--- src/rtl/logo_bounce_sequencer_if.sv ---
// Bundle between the frame timing source and the logo bounce sequencer.
// The master drives the frame strobe and motion controls; the slave returns the committed origin.
interface logo_bounce_sequencer_if;
  logic       frame_tick;
  logic       run;
  logic [1:0] speed;
  logic [9:0] org_x;
  logic [9:0] org_y;
  logic [1:0] palette;
  logic       corner_flash;
  logic       frame_done;
  logic       busy;

  modport master (
    output frame_tick, run, speed,
    input  org_x, org_y, palette, corner_flash, frame_done, busy
  );

  modport slave (
    input  frame_tick, run, speed,
    output org_x, org_y, palette, corner_flash, frame_done, busy
  );
endinterface

--- src/rtl/logo_bounce_sequencer.sv ---
// Frame-rate controller that bounces the logo origin and steps the palette on wall hits.
// New position is computed in shadow registers and committed once per frame during blanking.
module logo_bounce_sequencer #(
  parameter int unsigned H_ACTIVE     = 640,
  parameter int unsigned V_ACTIVE     = 480,
  parameter int unsigned BOX_W        = 240,
  parameter int unsigned BOX_H        = 240,
  parameter int unsigned X_INIT       = 200,
  parameter int unsigned Y_INIT       = 120,
  parameter int unsigned FRAME_DIV    = 1,
  parameter int unsigned FLASH_FRAMES = 8
) (
  input logic                     clk,
  input logic                     reset,
  logo_bounce_sequencer_if.slave  bus
);

  localparam int unsigned X_MAX  = H_ACTIVE - BOX_W;
  localparam int unsigned Y_MAX  = V_ACTIVE - BOX_H;
  localparam int unsigned DivW   = (FRAME_DIV > 1) ? $clog2(FRAME_DIV) : 1;
  localparam int unsigned FlashW = (FLASH_FRAMES > 0) ? $clog2(FLASH_FRAMES + 1) : 1;

  localparam logic [10:0]       XMax      = 11'(X_MAX);
  localparam logic [10:0]       YMax      = 11'(Y_MAX);
  localparam logic [9:0]        XInit     = 10'(X_INIT);
  localparam logic [9:0]        YInit     = 10'(Y_INIT);
  localparam logic [DivW-1:0]   DivLast   = DivW'(FRAME_DIV - 1);
  localparam logic [FlashW-1:0] FlashLoad = FlashW'(FLASH_FRAMES);

  typedef enum logic [1:0] {
    StIdle,
    StUpdX,
    StUpdY,
    StCommit
  } state_e;

  state_e            state_q, state_d;
  logic              tick_q, tick_d;
  logic [DivW-1:0]   div_q, div_d;
  logic              step_q, step_d;
  logic [9:0]        x_q, x_d;
  logic [9:0]        y_q, y_d;
  logic              dir_x_neg_q, dir_x_neg_d;
  logic              dir_y_neg_q, dir_y_neg_d;
  logic              hit_x_q, hit_x_d;
  logic              hit_y_q, hit_y_d;
  logic [9:0]        org_x_q, org_x_d;
  logic [9:0]        org_y_q, org_y_d;
  logic [1:0]        palette_q, palette_d;
  logic [FlashW-1:0] flash_q, flash_d;
  logic              done_q, done_d;
  logic [10:0]       step_size;

  // Returns {hit, dir_neg, pos}; clamps to the wall instead of wrapping.
  function automatic logic [11:0] bounce(input logic [9:0]  pos,
                                         input logic        neg,
                                         input logic [10:0] s,
                                         input logic [10:0] lim);
    logic [10:0] p;
    p = {1'b0, pos};
    if (!neg) begin
      if (p + s >= lim) bounce = {1'b1, 1'b1, lim[9:0]};
      else              bounce = {1'b0, 1'b0, 10'(p + s)};
    end else begin
      if (p <= s)       bounce = {1'b1, 1'b0, 10'd0};
      else              bounce = {1'b0, 1'b1, 10'(p - s)};
    end
  endfunction

  assign step_size = {9'd0, bus.speed} + 11'd1;

  always_comb begin
    state_d     = state_q;
    div_d       = div_q;
    step_d      = step_q;
    x_d         = x_q;
    y_d         = y_q;
    dir_x_neg_d = dir_x_neg_q;
    dir_y_neg_d = dir_y_neg_q;
    hit_x_d     = hit_x_q;
    hit_y_d     = hit_y_q;
    org_x_d     = org_x_q;
    org_y_d     = org_y_q;
    palette_d   = palette_q;
    flash_d     = flash_q;
    done_d      = 1'b0;
    // Strobe is registered once; anything arriving while a frame is pending or running is dropped.
    tick_d      = bus.frame_tick & (state_q == StIdle) & ~tick_q;

    unique case (state_q)
      StIdle: begin
        if (tick_q) state_d = StUpdX;
      end
      StUpdX: begin
        state_d = StUpdY;
        step_d  = bus.run && (div_q == DivLast);
        if (bus.run) begin
          div_d = (div_q == DivLast) ? '0 : div_q + DivW'(1);
        end
        if (step_d) begin
          {hit_x_d, dir_x_neg_d, x_d} = bounce(x_q, dir_x_neg_q, step_size, XMax);
        end
      end
      StUpdY: begin
        state_d = StCommit;
        if (step_q) begin
          {hit_y_d, dir_y_neg_d, y_d} = bounce(y_q, dir_y_neg_q, step_size, YMax);
        end
      end
      StCommit: begin
        state_d = StIdle;
        org_x_d = x_q;
        org_y_d = y_q;
        done_d  = 1'b1;
        if (hit_x_q || hit_y_q) palette_d = palette_q + 2'd1;
        if (hit_x_q && hit_y_q) begin
          flash_d = FlashLoad;
        end else if (flash_q != '0) begin
          flash_d = flash_q - FlashW'(1);
        end
        hit_x_d = 1'b0;
        hit_y_d = 1'b0;
        step_d  = 1'b0;
      end
      default: state_d = StIdle;
    endcase
  end

  always_ff @(posedge clk) begin
    if (reset) begin
      state_q     <= StIdle;
      tick_q      <= 1'b0;
      div_q       <= '0;
      step_q      <= 1'b0;
      x_q         <= XInit;
      y_q         <= YInit;
      dir_x_neg_q <= 1'b0;
      dir_y_neg_q <= 1'b0;
      hit_x_q     <= 1'b0;
      hit_y_q     <= 1'b0;
      org_x_q     <= XInit;
      org_y_q     <= YInit;
      palette_q   <= 2'd0;
      flash_q     <= '0;
      done_q      <= 1'b0;
    end else begin
      state_q     <= state_d;
      tick_q      <= tick_d;
      div_q       <= div_d;
      step_q      <= step_d;
      x_q         <= x_d;
      y_q         <= y_d;
      dir_x_neg_q <= dir_x_neg_d;
      dir_y_neg_q <= dir_y_neg_d;
      hit_x_q     <= hit_x_d;
      hit_y_q     <= hit_y_d;
      org_x_q     <= org_x_d;
      org_y_q     <= org_y_d;
      palette_q   <= palette_d;
      flash_q     <= flash_d;
      done_q      <= done_d;
    end
  end

  assign bus.org_x        = org_x_q;
  assign bus.org_y        = org_y_q;
  assign bus.palette      = palette_q;
  assign bus.corner_flash = (flash_q != '0);
  assign bus.frame_done   = done_q;
  assign bus.busy         = (state_q != StIdle);

endmodule
--- src/flat_wrapper.sv ---
// flat-port wrapper written by rule: the top's interface ports become plain ports
module logo_bounce_sequencer_flat 
#(
  parameter int unsigned H_ACTIVE     = 640,
  parameter int unsigned V_ACTIVE     = 480,
  parameter int unsigned BOX_W        = 240,
  parameter int unsigned BOX_H        = 240,
  parameter int unsigned X_INIT       = 200,
  parameter int unsigned Y_INIT       = 120,
  parameter int unsigned FRAME_DIV    = 1,
  parameter int unsigned FLASH_FRAMES = 8
)
  (clk, reset, bus_frame_tick, bus_run, bus_speed, bus_org_x, bus_org_y, bus_palette, bus_corner_flash, bus_frame_done, bus_busy);
  logo_bounce_sequencer_if bus_i ();
  input logic clk;
  input logic reset;
  input wire logic [$bits(bus_i.frame_tick)-1:0] bus_frame_tick;
  input wire logic [$bits(bus_i.run)-1:0] bus_run;
  input wire logic [$bits(bus_i.speed)-1:0] bus_speed;
  output wire logic [$bits(bus_i.org_x)-1:0] bus_org_x;
  output wire logic [$bits(bus_i.org_y)-1:0] bus_org_y;
  output wire logic [$bits(bus_i.palette)-1:0] bus_palette;
  output wire logic [$bits(bus_i.corner_flash)-1:0] bus_corner_flash;
  output wire logic [$bits(bus_i.frame_done)-1:0] bus_frame_done;
  output wire logic [$bits(bus_i.busy)-1:0] bus_busy;
  assign bus_i.frame_tick = bus_frame_tick;
  assign bus_i.run = bus_run;
  assign bus_i.speed = bus_speed;
  assign bus_org_x = bus_i.org_x;
  assign bus_org_y = bus_i.org_y;
  assign bus_palette = bus_i.palette;
  assign bus_corner_flash = bus_i.corner_flash;
  assign bus_frame_done = bus_i.frame_done;
  assign bus_busy = bus_i.busy;
  logo_bounce_sequencer #(.H_ACTIVE(H_ACTIVE), .V_ACTIVE(V_ACTIVE), .BOX_W(BOX_W), .BOX_H(BOX_H), .X_INIT(X_INIT), .Y_INIT(Y_INIT), .FRAME_DIV(FRAME_DIV), .FLASH_FRAMES(FLASH_FRAMES)) u_core (.clk(clk), .reset(reset), .bus(bus_i));
endmodule
--- config.mk ---
export PLATFORM = ihp-sg13g2
export DESIGN_NAME = logo_bounce_sequencer_flat
export DESIGN_NICKNAME = d
export VERILOG_FILES = /design/src/rtl/logo_bounce_sequencer_if.sv /design/src/rtl/logo_bounce_sequencer.sv /design/src/flat_wrapper.sv
export SDC_FILE = /design/constraint.sdc
export NUM_CORES = 1
export LEC_CHECK = 0
export ABC_AREA = 1
export CORE_ASPECT_RATIO = 1.75
export CORE_MARGIN = 17
export CORE_UTILIZATION = 57
export DETAILED_ROUTE_END_ITERATION = 16
export DONT_BUFFER_PORTS = 1
export PLACE_DENSITY = 0.87
export RECOVER_POWER = 100
export SYNTH_ARGS = -nofsm -noshare
export SYNTH_HDL_FRONTEND = slang
export SYNTH_SLANG_ARGS = --single-unit
--- constraint.sdc ---
create_clock -name clk -period 1.5 [get_ports clk]
set_input_delay 0.15 -clock clk [delete_from_list [all_inputs] [get_ports clk]]
set_output_delay 0.15 -clock clk [all_outputs]
set_load 0.1 [all_outputs]
After elaboration in Yosys (flattened, before gate mapping) --
Cells that the tools add are included.
Cells by class: add/subtract/negate cells 8, magnitude comparators 4, equal/unequal tests 6, multiplexer cells 17, bitwise gates (word level) 4, reduce and logical (&&, ||, !) cells 16
Operators with widths (count):
- $mux 12 | 6
- $add 10x11->11 | 2
- $le 10x11->1 | 2
- $sub 10x10->10 | 2
- $reduce_and 2->1 | 7
- $ge 11x8->1 const B | 1
- $ge 11x9->1 const B | 1
- $mux 4 | 2
- $pmux 2 s4 | 1
- $reduce_bool 2->1 | 4
- $ne 2x1->1 const B | 3
- $pmux 1 s2 | 3
- $eq 2x2->1 const B | 2
- $mux 1 | 4
- $reduce_bool 4->1 | 1
- $sub 4x1->4 const B | 1
- $add 2x1->3 const B | 1
- $add 2x1->2 const B | 1
- $and 1x1->1 | 2
- $eq 2x1->1 const B | 1
- $logic_and 1x1->1 | 2
- $logic_not 2->1 | 1
- $mux 2 | 1
- $not 1->1 | 2
- 2 further kinds | 2
Word-level totals: register bits after elaboration 56, input port bits 6, output and inout port bits 25, word-level logic and storage cells 70

Logic depth before layout (Yosys ltp) --
Gate-level depths: netlist (run 1).
depth after elaboration 7, gate-level depth with buffers 17, gate-level depth less buffers 16

Worst setup path after synthesis (run 1) --
OpenSTA, ideal clock, no wires.
path kind input port to flip-flop, start input port bus_speed[0], end register u_core.y_q[6], library setup time 0.122 ns, arrival time 1.395 ns, required time 1.378 ns, slack -0.016 ns, stages 17, buffers on the path 1, cells stage by stage buf_16 xnor2_1 xnor2_1 nand2b_2 o21ai_1 nand2_2 nand2_2 nor2_2 nand2_2 o21ai_1 nand2_1 nand2_2 inv_4 nand2_2 nand2_2 o21ai_1 nand2_1
On the way: longest elaborated chain between the ends 5, elaborated cells between the ends (all ways) 8, those cells by class 3 x add/sub; 2 x order compare; 3 x mux
Ends and longest elaborated chain:
- from (decl) | line flat_wrapper.sv:19 | input wire logic [$bits(bus_i.speed)-1:0] bus_speed;
- $add 2x1->3 * | line logo_bounce_sequencer.sv:70 | assign step_size = {9'd0, bus.speed} + 11'd1;
- $add 10x11->11 | line logo_bounce_sequencer.sv:62 | if (p + s >= lim) bounce = {1'b1, 1'b1, lim[9:0]};
- $ge 11x8->1 | line logo_bounce_sequencer.sv:62
- $mux 12 | line logo_bounce_sequencer.sv:62
- $mux 12 * | line logo_bounce_sequencer.sv:61 | if (!neg) begin
- to (signal assigned) | line logo_bounce_sequencer.sv:136 | y_q <= YInit;
- to (signal assigned) | line logo_bounce_sequencer.sv:152 | y_q <= y_d;
- to (decl) | line logo_bounce_sequencer.sv:42 | logic [9:0] y_q, y_d;
Mark *: on every way between the ends. The rest lies on a longest branch, timed or not. A chain may end at the register's enable or synchronous reset.

Worst setup path in the final report (run 1) --
start register u_core.x_q[0], end register u_core.hit_x_q
On the way: longest elaborated chain between the ends 6, elaborated cells between the ends (all ways) 8, those cells by class 1 x add/sub; 2 x order compare; 5 x mux
Ends and longest elaborated chain:
- from (decl) | line logo_bounce_sequencer.sv:41 | logic [9:0] x_q, x_d;
- from (signal assigned) | line logo_bounce_sequencer.sv:135 | x_q <= XInit;
- $add 10x11->11 | line logo_bounce_sequencer.sv:62
- $ge 11x9->1 | line logo_bounce_sequencer.sv:62
- $mux 12 | line logo_bounce_sequencer.sv:62
- $mux 12 * | line logo_bounce_sequencer.sv:61
- $mux 1 * | line logo_bounce_sequencer.sv:100 | if (step_d) begin
- $pmux 1 s2 * | line logo_bounce_sequencer.sv:90 | unique case (state_q)
- to (signal assigned) | line logo_bounce_sequencer.sv:155 | hit_x_q <= hit_x_d;
- to (decl) | line logo_bounce_sequencer.sv:45 | logic hit_x_q, hit_x_d;
Mark *: on every way between the ends. The rest lies on a longest branch, timed or not. The select of a mux whose other input is x is not followed.

==> flow_summary.toml, run 1 <==
[setup_path]
required_ns = 1.61
r2r-start = "u_core.x_q[0]"
reg2reg_depth = 12
crit_type = "flip-flop to flip-flop"
reg2reg_to = "u_core.hit_x_q"
worst_setup_path_end_kind = "flip-flop"
r2r_slack_ns = -0.06
critPathMaxFanout = 4
critical_path_arrival_ns = 1.66
worst_setup_path_start_kind = "flip-flop"

[cells_and_area]
finalNonFillerCells = 554
drive_above_1_share = 0.0957
regArea_sq_um = 2700
fillers = 465
multi_input_area_sq_um = 2690
fin_util = 0.713
synthToLayoutAreaGrowth_pct = 19.6
diodes = 0
nNetsFinal = 561

[routing]
avgRoutedWirePerCell_um = 21.0
vias_per_cell = 5.79
vias = 3210
top_layer = "Metal5"
drt_iter0_drc = 260
drc_errors = 0
wl_metal4_um = 1150
wl_metal2_um = 6520
routed_wl_um = 11600
antenna_left = 0
drtPass1Iterations = 5
dr_wl_metal3_um = 3950

[floorplan]
pin_count = 31
fp.coreArea_sq_um = 9750
fp.dieH_um = 168
taps = 0
die_area_sq_um = 18500
die_x_um = 110
initial_core_util = 0.596
rows = 34

[clock_tree]
numCtsBuffers = 9
cts-root-buf = "buf_4"
clk_latency_ns = 0.24
htreeDepth = 3
clkSinkCount = 55
clk_pin_slew_worst_paths_ns = 0.06
cts_tree = "built"
clockBufferDepth = 2

[grt]
grt_usage = 0.0909
antenna_found_initial = 0
grt_overflow = 0
grt_first_pass_wirelength_um = 18800
grt_pass1_vias = 2971
grt_start_max_net_pins = 14

[power]
p_int_mw = 2.39
p_comb_frac = 0.155
power_frac_seq = 0.671
swShare = 0.215
p_sw_uw = 653
p_clk_frac = 0.174
max-vdd-ir-drop_uv = 4740
powerDensity_nw_per_um2 = 438
p_leak_nw = 209

[synth]
yosysSeqAreaShare = 0.464
yosysMostFrequentCell = "nand2_1"
synth_seq_cells = 55
yosys.area.top_type = "dfrbpq_1"
ys_warn_count = 1
netlist-cell-type-count = 29
synth_flop_cell = "dfrbpq_1"
synth_area_sq_um = 5810
avgSynthCellArea_sq_um = 14.0
yosys.area.top_type_share = 0.464
synthTopCellsByCount = "73 x nand2_1, 62 x inv_1, 55 x dfrbpq_1"
yosys-top-cells-area = "dfrbpq_1 46%, nand2_1 9.1%, o21ai_1 6.4%"
syn_inst = 416

[hold_path]
holdCritStartpoint = "reset"
hold_path_end = "u_core.y_q[6]"
hold_path.class = "input port to flip-flop"
min_path_cells = 2

[sta]
timing.final.crit_share = 1.04
worst_slack_ns = -0.0562
report.final.slew_viol_count = 0
min_period_ns = 1.56
hold_viol = 0
clock.fmax_mhz = 643
rsz0062_at_grt = "yes"
finalSetupTns_ns = -0.308
setup_viol_count_final = 9
skew_ns = 0.00855
fanout_violations = 0
max_slew.worst_pin.slew_ns = 0.426
relSlewSlack = 0.830

[outcome]
failed_checks = "negative setup slack"
status = "finished with violations"

[placed_design]
placedCellCount = 520
place_congestion = 0.493
hpwl_um = 8690
numPortBuffers = 0

[job]
maxCapViolCount = 0
[through the flow]
| step | setup slack (ns) | hold WS, ns | area (sq um) | power, mW |
|---|---|---|---|---|
| detailed placement | -0.113 | 0.215 | 6560 | 2.49 |
| global placement | -0.0199 | 0.217 | 6560 | 2.48 |
| CTS | -0.00995 | 0.0140 | 6850 | 3.03 |
| finish | -0.0562 | 0.0201 | 6950 | 3.04 |
| global route | -0.139 | 0.00111 | 6950 | 3.17 |
| floorplan | -0.0163 | 0.246 | 6210 | 2.39 |
[how the worst max path moves through the flow]
| stage | slack (ns) | start | cells after the start | endpoint |
|---|---|---|---|---|
| global route | -0.14 | u_core.x_q[0] | 13 | u_core.x_q[5] |
| detailed placement | -0.11 | bus_speed[0] | 12 | u_core.hit_x_q |
| floorplan | -0.02 | bus_speed[0] | 17 | u_core.y_q[6] |
| CTS | -0.01 | u_core.x_q[0] | 12 | u_core.x_q[2] |
| finish | -0.06 | u_core.x_q[0] | 12 | u_core.hit_x_q |
| global placement | -0.02 | bus_speed[0] | 12 | u_core.hit_x_q |
[power groups by stage]
stage          registers, mW  logic (mW)  clock network, mW
5_1_grt                 2.05       0.521              0.600
4_1_cts                 2.04       0.445              0.547
6_report                2.04       0.472              0.529
2_1_floorplan           2.08       0.313                  0
3_5_place_dp            2.07       0.425                  0
3_3_place_gp            2.07       0.414                  0
[cell usage in the layout (no fill, tap or decap), types with 3 or more instances in the layout]
| cell | count |
|---|---|
| a21oi_1 | 36 |
| o21ai_1 | 41 |
| nand4_1 | 5 |
| nor2b_2 | 3 |
| nor2b_1 | 6 |
| nor2_1 | 22 |
| a21oi_2 | 4 |
| tiehi | 55 |
| nor3_1 | 11 |
| inv_1 | 59 |
| buf_4 | 9 |
| inv_2 | 4 |
| nand3_1 | 13 |
| nand2_2 | 17 |
| buf_1 | 79 |
| nand2_1 | 70 |
| dfrbpq_1 | 52 |
| a22oi_1 | 12 |
| nand3b_1 | 3 |
| nor2_2 | 6 |
| dlygate4sd3_1 | 3 |
| nand2b_1 | 6 |
| dfrbpq_2 | 3 |
| xnor2_1 | 21 |
[area by class of cell]
class                      instances  area share
clock buffer                       9      0.0188
inverter                          64      0.0527
multi-input combinational        285       0.386
sequential                        55       0.388
timing repair buffer              85      0.0955
clock inverter                     1    0.000783
tie                               55      0.0574
[kinds of logic after synthesis]
family,Yosys count,share of synthesized area
AO/OA/AOI/OAI,94,0.151
XOR/XNOR,23,0.0574
buffers and inverters,75,0.0815
flip-flops,55,0.464
other,1,0.00125
AND/OR/NAND/NOR,168,0.245
[worst max-delay path, cell delays in order, from the launching register on]
cell	delay, ns
dfrbpq_2	0.19
nor2b_2	0.10
buf_1	0.08
a21oi_2	0.08
nor2b_2	0.07
nor2b_2	0.05
nor3_2	0.11
nand3_1	0.16
xnor2_1	0.13
nand3_1	0.19
nand3_1	0.09
nand2_2	0.08
o21ai_1	0.09
[state kept, by name (all words and copies together), names as in the netlist, 2 cells and up]
register / flops
u_core.state_q: 2
u_core.x_q: 10
u_core.y_q: 10
u_core.flash_q: 4
u_core.bus.palette: 2
u_core.bus.org_y: 10
u_core.bus.org_x: 10
[repair_timing]
item,in CTS,in global routing
setup buffers,15,8
resized for setup,6,17
pin swaps,8,13
hold endpoints to repair,14,1
endpoints found under the setup margin,9,21
hold buffers,2,1
[routing by layer]
layer,global-route usage,up-vias
Metal5,0,-
Metal4,0.0120,4
Metal3,0.105,182
Metal2,0.268,1406
Metal1,-,1618
No activity file was read; power rests on OpenSTA's default activity.
==> run 2: changes to the inputs <==
--- a/config.mk
+++ b/config.mk
@@ -11,8 +11,9 @@
 export CORE_UTILIZATION = 57
 export DETAILED_ROUTE_END_ITERATION = 16
 export DONT_BUFFER_PORTS = 1
-export PLACE_DENSITY = 0.87
+export PLACE_DENSITY_LB_ADDON = 0.12
 export RECOVER_POWER = 100
+export REMOVE_ABC_BUFFERS = 1
 export SYNTH_ARGS = -nofsm -noshare
 export SYNTH_HDL_FRONTEND = slang
 export SYNTH_SLANG_ARGS = --single-unit
==> run 2 against run 1 <==
The flow still finishes with violations (negative setup slack). Total power grew 0.23%. Wire length grew 1.2%. Worst setup slack got worse by 0.039 ns. Via count fell by 2.2%. First-iteration DRC count shrank 22%. Die area is the same. Critical path depth rose by 1. Count of clock-buffer cells in the layout stayed put. Sequential share of layout area shrank 0.16 points.
==> flow_summary.toml, run 2 (synthesized netlist as in run 1, its figures left out) <==
[outcome]
status = "finished with violations"
failed_checks = "negative setup slack"

[grt]
grt_first_pass_wirelength_um = 18300
grt_pass1_vias = 2889
grt_overflow = 0
grt_start_max_net_pins = 14
antenna_found_initial = 0
grt_usage = 0.0879

[sta]
min_period_ns = 1.59
timing.final.crit_share = 1.06
rsz0062_at_grt = "yes"
max_slew.worst_pin.slew_ns = 0.423
clock.fmax_mhz = 627
relSlewSlack = 0.831
worst_slack_ns = -0.0947
holdWs_ns = 0.0242
skew_ns = 0.00906
report.final.slew_viol_count = 0
setup_viol_count_final = 10
hold_viol = 0
fanout_violations = 0

[setup_path]
crit_path_frequent_cell = "nand2_1"
crit_chain = "nor2b_2 > a21oi_2 > nor2b_1 > nor2b_2 > nor3_2 > nand3_1 > xnor2_1 > nand3_1 > buf_1 > nand4_1 > nand2_1 > nand2_1 > nand2_1"
worst_setup_path_start_kind = "flip-flop"
critical-path-max-stage-delay_ns = 0.20
cpMaxStageDelayCell = "dfrbpq_2"
critPathMaxFanout = 4
cp_top_family = "simple AND/OR/NAND/NOR gates"
crit_buf_inv = 1
required_ns = 1.62
r2r_slack_ns = -0.09
critical_path_arrival_ns = 1.71
worst_setup_path_end_kind = "flip-flop"
crit_type = "flip-flop to flip-flop"

[clock_tree]
clk_latency_ns = 0.23
clkSinkCount = 55
numCtsBuffers = 9
clockBufferDepth = 2
htreeDepth = 3
cts_tree = "built"
clk_pin_slew_worst_paths_ns = 0.05
cts-root-buf = "buf_4"

[floorplan]
initial_core_util = 0.596
fp.coreArea_sq_um = 9750
die_x_um = 110
taps = 0
rows = 34
pin_count = 31
fp.dieH_um = 168
die_area_sq_um = 18500

[power]
powerDensity_nw_per_um2 = 438
max-vdd-ir-drop_uv = 4190
totalPowerFinal_mw = 3.05
p_leak_nw = 201

[routing]
wl_metal4_um = 965
drc_errors = 0
antenna_left = 0
avgRoutedWirePerCell_um = 21.2
vias = 3139
drt_iter0_drc = 203
routed_wl_um = 11800
wl_metal2_um = 6720
drtPass1Iterations = 4
dr_wl_metal3_um = 4090
vias_per_cell = 5.65

[cells_and_area]
final_common_cell = "buf_1"
nNetsFinal = 563
final_cell_mix = "80 x buf_1, 68 x nand2_1, 60 x inv_1"
diodes = 0
fin_util = 0.715
fillers = 485
synthToLayoutAreaGrowth_pct = 19.9
drive_above_1_share = 0.106

[placed_design]
hpwl_um = 8610
place_congestion = 0.531
numPortBuffers = 0

[hold_path]
hold_path.class = "input port to flip-flop"

[job]
maxCapViolCount = 0
==> run 2: changes by cell type in the layout (fill, tap and decap cells not counted), sizes merged <==
cell and change:
buf +3, dlygate4sd3 -1
==> run 2: per-stage QoR <==
step | cells | TNS [ns] | area (sq um) | setup slack, ns
global placement | 522 | 0 | 6550 | 0.0121
finish | 556 | -0.480 | 6970 | -0.0947
detailed placement | 522 | -0.287 | 6550 | -0.0458
CTS | 538 | -0.00298 | 6760 | -0.00298
global route | 556 | -3.06 | 6970 | -0.239
floorplan | 459 | 0 | 6090 | 0.0532
==> run 2: worst reg2reg max path, stage by stage (launching register included) <==
cell      delay, ns
dfrbpq_2       0.20
nor2b_2        0.12
a21oi_2        0.07
nor2b_1        0.08
nor2b_2        0.05
nor3_2         0.10
nand3_1        0.19
xnor2_1        0.17
nand3_1        0.20
buf_1          0.11
nand4_1        0.05
nand2_1        0.06
nand2_1        0.04
nand2_1        0.05
==> run 2: area by class of cell <==
| cell class | instances | area, sq um | area share |
|---|---|---|---|
| Timing Repair Buffer | 87 | 659 | 0.0945 |
| Multi-Input combinational cell | 285 | 2720 | 0.390 |
| Clock buffer | 9 | 131 | 0.0187 |
| Tie cell | 55 | 399 | 0.0573 |
| Inverter | 64 | 365 | 0.0523 |
| Sequential cell | 55 | 2700 | 0.387 |
| Clock inverter | 1 | 5.44 | 0.000781 |
==> run 2: final timing paths <==
check | endpoint | from | cells after the start
setup / recovery | u_core.x_q[3] | u_core.x_q[0] | 13
hold / removal | u_core.x_q[7] | reset | 2
setup reg to reg | u_core.x_q[3] | u_core.x_q[0] | 13
hold reg to reg | u_core.bus.org_y[6] | u_core.bus.org_y[6] | 2
==> run 2: power breakdown <==
group          total, mW  switching, mW  internal [mW]
clock network      0.530          0.306          0.224
logic              0.481          0.316          0.164
registers           2.04         0.0372           2.00
==> run 2: metal layers <==
| metal | up-vias | share of wire | global-route usage |
|---|---|---|---|
| Metal4 | 0 | 0.082 | 0.00513 |
| Metal5 | - | 0 | 0 |
| Metal1 | 1621 | - | - |
| Metal3 | 143 | 0.35 | 0.105 |
| Metal2 | 1375 | 0.57 | 0.261 |
==> run 2: timing repair <==
action,4_1_cts,5_1_grt
endpoints found under the setup margin,7,22
resized for setup,5,23
pin swaps,7,16
hold buffers,2,0
endpoints found under the hold margin,14,0
setup buffers,4,17
==> run 3: changes to the inputs <==
--- a/config.mk
+++ b/config.mk
@@ -7,7 +7,7 @@
 export LEC_CHECK = 0
 export ABC_AREA = 1
 export CORE_ASPECT_RATIO = 1.75
-export CORE_MARGIN = 17
+export CORE_MARGIN = 20
 export CORE_UTILIZATION = 57
 export DETAILED_ROUTE_END_ITERATION = 16
 export DONT_BUFFER_PORTS = 1
==> run 3 against run 2 <==
The flow still finishes with violations (negative setup slack). Clock skew down 0.0031 ns. Largest power group unchanged. Worst setup slack better by 0.046 ns. Worst hold slack worse by 0.0058 ns. Sequential share of layout area down 1.5 points.
==> flow_summary.toml, run 3 (synthesized netlist as in run 1, its figures left out) <==
[clock_tree]
clk_pin_slew_worst_paths_ns = 0.05
clkSinkCount = 55
clk_latency_ns = 0.24
cts-root-buf = "buf_4"
numCtsBuffers = 9
htreeDepth = 3
cts_tree = "built"
clockBufferDepth = 2

[placed_design]
dpl_worst_slack_ns = -0.0889
numPortBuffers = 0
hpwl_um = 8690
place_congestion = 0.518

[sta]
fanout_violations = 0
clock.fmax_mhz = 646
hold_viol = 0
holdWs_ns = 0.0183
setup_viol_count_final = 12
relSlewSlack = 0.827
max_slew.worst_pin.slew_ns = 0.434
min_period_ns = 1.55
timing.final.crit_share = 1.03
worst_slack_ns = -0.0483
rsz0062_at_grt = "yes"
report.final.slew_viol_count = 0
finalSetupTns_ns = -0.345
skew_ns = 0.00596

[routing]
drc_errors = 0
drtPass1Iterations = 4
avgRoutedWirePerCell_um = 21.3
antenna_left = 0
routed_wl_um = 12400
wl_metal4_um = 1190
drt_iter0_drc = 213
dr_wl_metal3_um = 4240
wl_metal2_um = 6940
vias = 3312
vias_per_cell = 5.69

[cells_and_area]
final_cell_mix = "98 x buf_1, 65 x nand2_1, 60 x inv_1"
diodes = 0
fin_util = 0.744
nNetsFinal = 589
synthToLayoutAreaGrowth_pct = 24.8
drive_above_1_share = 0.112
final_common_cell = "buf_1"

[power]
p_leak_nw = 189
max-vdd-ir-drop_uv = 6800
powerDensity_nw_per_um2 = 428

[floorplan]
die_area_sq_um = 20200
initial_core_util = 0.596
pin_count = 31
fp.coreArea_sq_um = 9750
taps = 0
fp.dieH_um = 174
die_x_um = 116
rows = 34

[setup_path]
crit_buf_inv = 3
cp_top_family = "simple AND/OR/NAND/NOR gates"
crit_type = "flip-flop to flip-flop"
critPathMaxFanout = 6
crit_chain = "inv_2 > xnor2_1 > buf_1 > nand2b_2 > o21ai_1 > nand2_2 > nand2_2 > nor2_2 > nand2_2 > o21ai_1 > nand2_1 > nand2_2 > inv_4 > nand2_2 > nand2_2 > o21ai_1 > nand2_1"
worst_setup_path_start_kind = "flip-flop"
critical_path_arrival_ns = 1.67
required_ns = 1.63
critical-path-max-stage-delay_ns = 0.20
crit_path_frequent_cell = "nand2_2"
worst_setup_path_end_kind = "flip-flop"
cpMaxStageDelayCell = "dfrbpq_2"

[job]
maxCapViolCount = 0

[grt]
grt_overflow = 0
grt_first_pass_wirelength_um = 18200
grt_start_max_net_pins = 23
antenna_found_initial = 0
grt_pass1_vias = 2961
grt_usage = 0.0803

[hold_path]
hold_path.class = "input port to flip-flop"

[outcome]
status = "finished with violations"
failed_checks = "negative setup slack"
-- run 3: changes by cell type in the layout (fill, tap and decap cells not counted), moves of 2 or more --
cell / delta
dfrbpq_2: +2
dlygate4sd3_1: +8
dfrbpq_1: -2
nor2_2: -2
nor2_1: +2
buf_1: +18
nand2_1: -3
nand2_2: +3
-- run 3: per-layer routing --
layer | GRT usage | share of wire
Metal5 | 0 | 0
Metal2 | 0.236 | 0.56
Metal4 | 0.00630 | 0.096
Metal3 | 0.0978 | 0.34
-- run 3: worst paths after layout --
kind | to | cells past startpoint | slack [ns] | startpoint
max | u_core.y_q[6] | 17 | -0.05 | u_core.y_q[1]
min | u_core.x_q[3] | 2 | 0.02 | reset
max reg2reg | u_core.y_q[6] | 17 | -0.05 | u_core.y_q[1]
min reg2reg | u_core.bus.org_y[3] | 2 | 0.29 | u_core.bus.org_y[3]
-- run 3: power by group --
part	switching (mW)	internal, mW	total (mW)
registers	0.0372	2.00	2.04
clock network	0.318	0.224	0.541
logic	0.332	0.191	0.524
total	0.687	2.42	3.11
-- run 3: repair_timing --
action                                  in CTS  in global routing
pin swaps                                    3                 24
resized for setup                            2                 31
setup buffers                               12                 29
gates cloned                                 0                  0
hold endpoints to repair                    14                  7
endpoints found under the setup margin       6                 23
hold buffers                                 7                  3
-- run 3: per-stage QoR --
step                      cells  power (mW)  cell area (sq um)
after floorplan             459        2.37               6090
after global placement      522        2.48               6550
after detailed placement    522        2.49               6550
after CTS                   551        3.04               6890
after global routing        582        3.22               7260
final                       582        3.11               7260
-- run 3: cell type report --
type	count	area [sq um]
timing repair buffer	113	920
fill	480	2490
clock buffer	9	131
inverter	64	365
multi-input combinational	285	2740
clock inverter	1	5.44
sequential	55	2700
tie	55	399
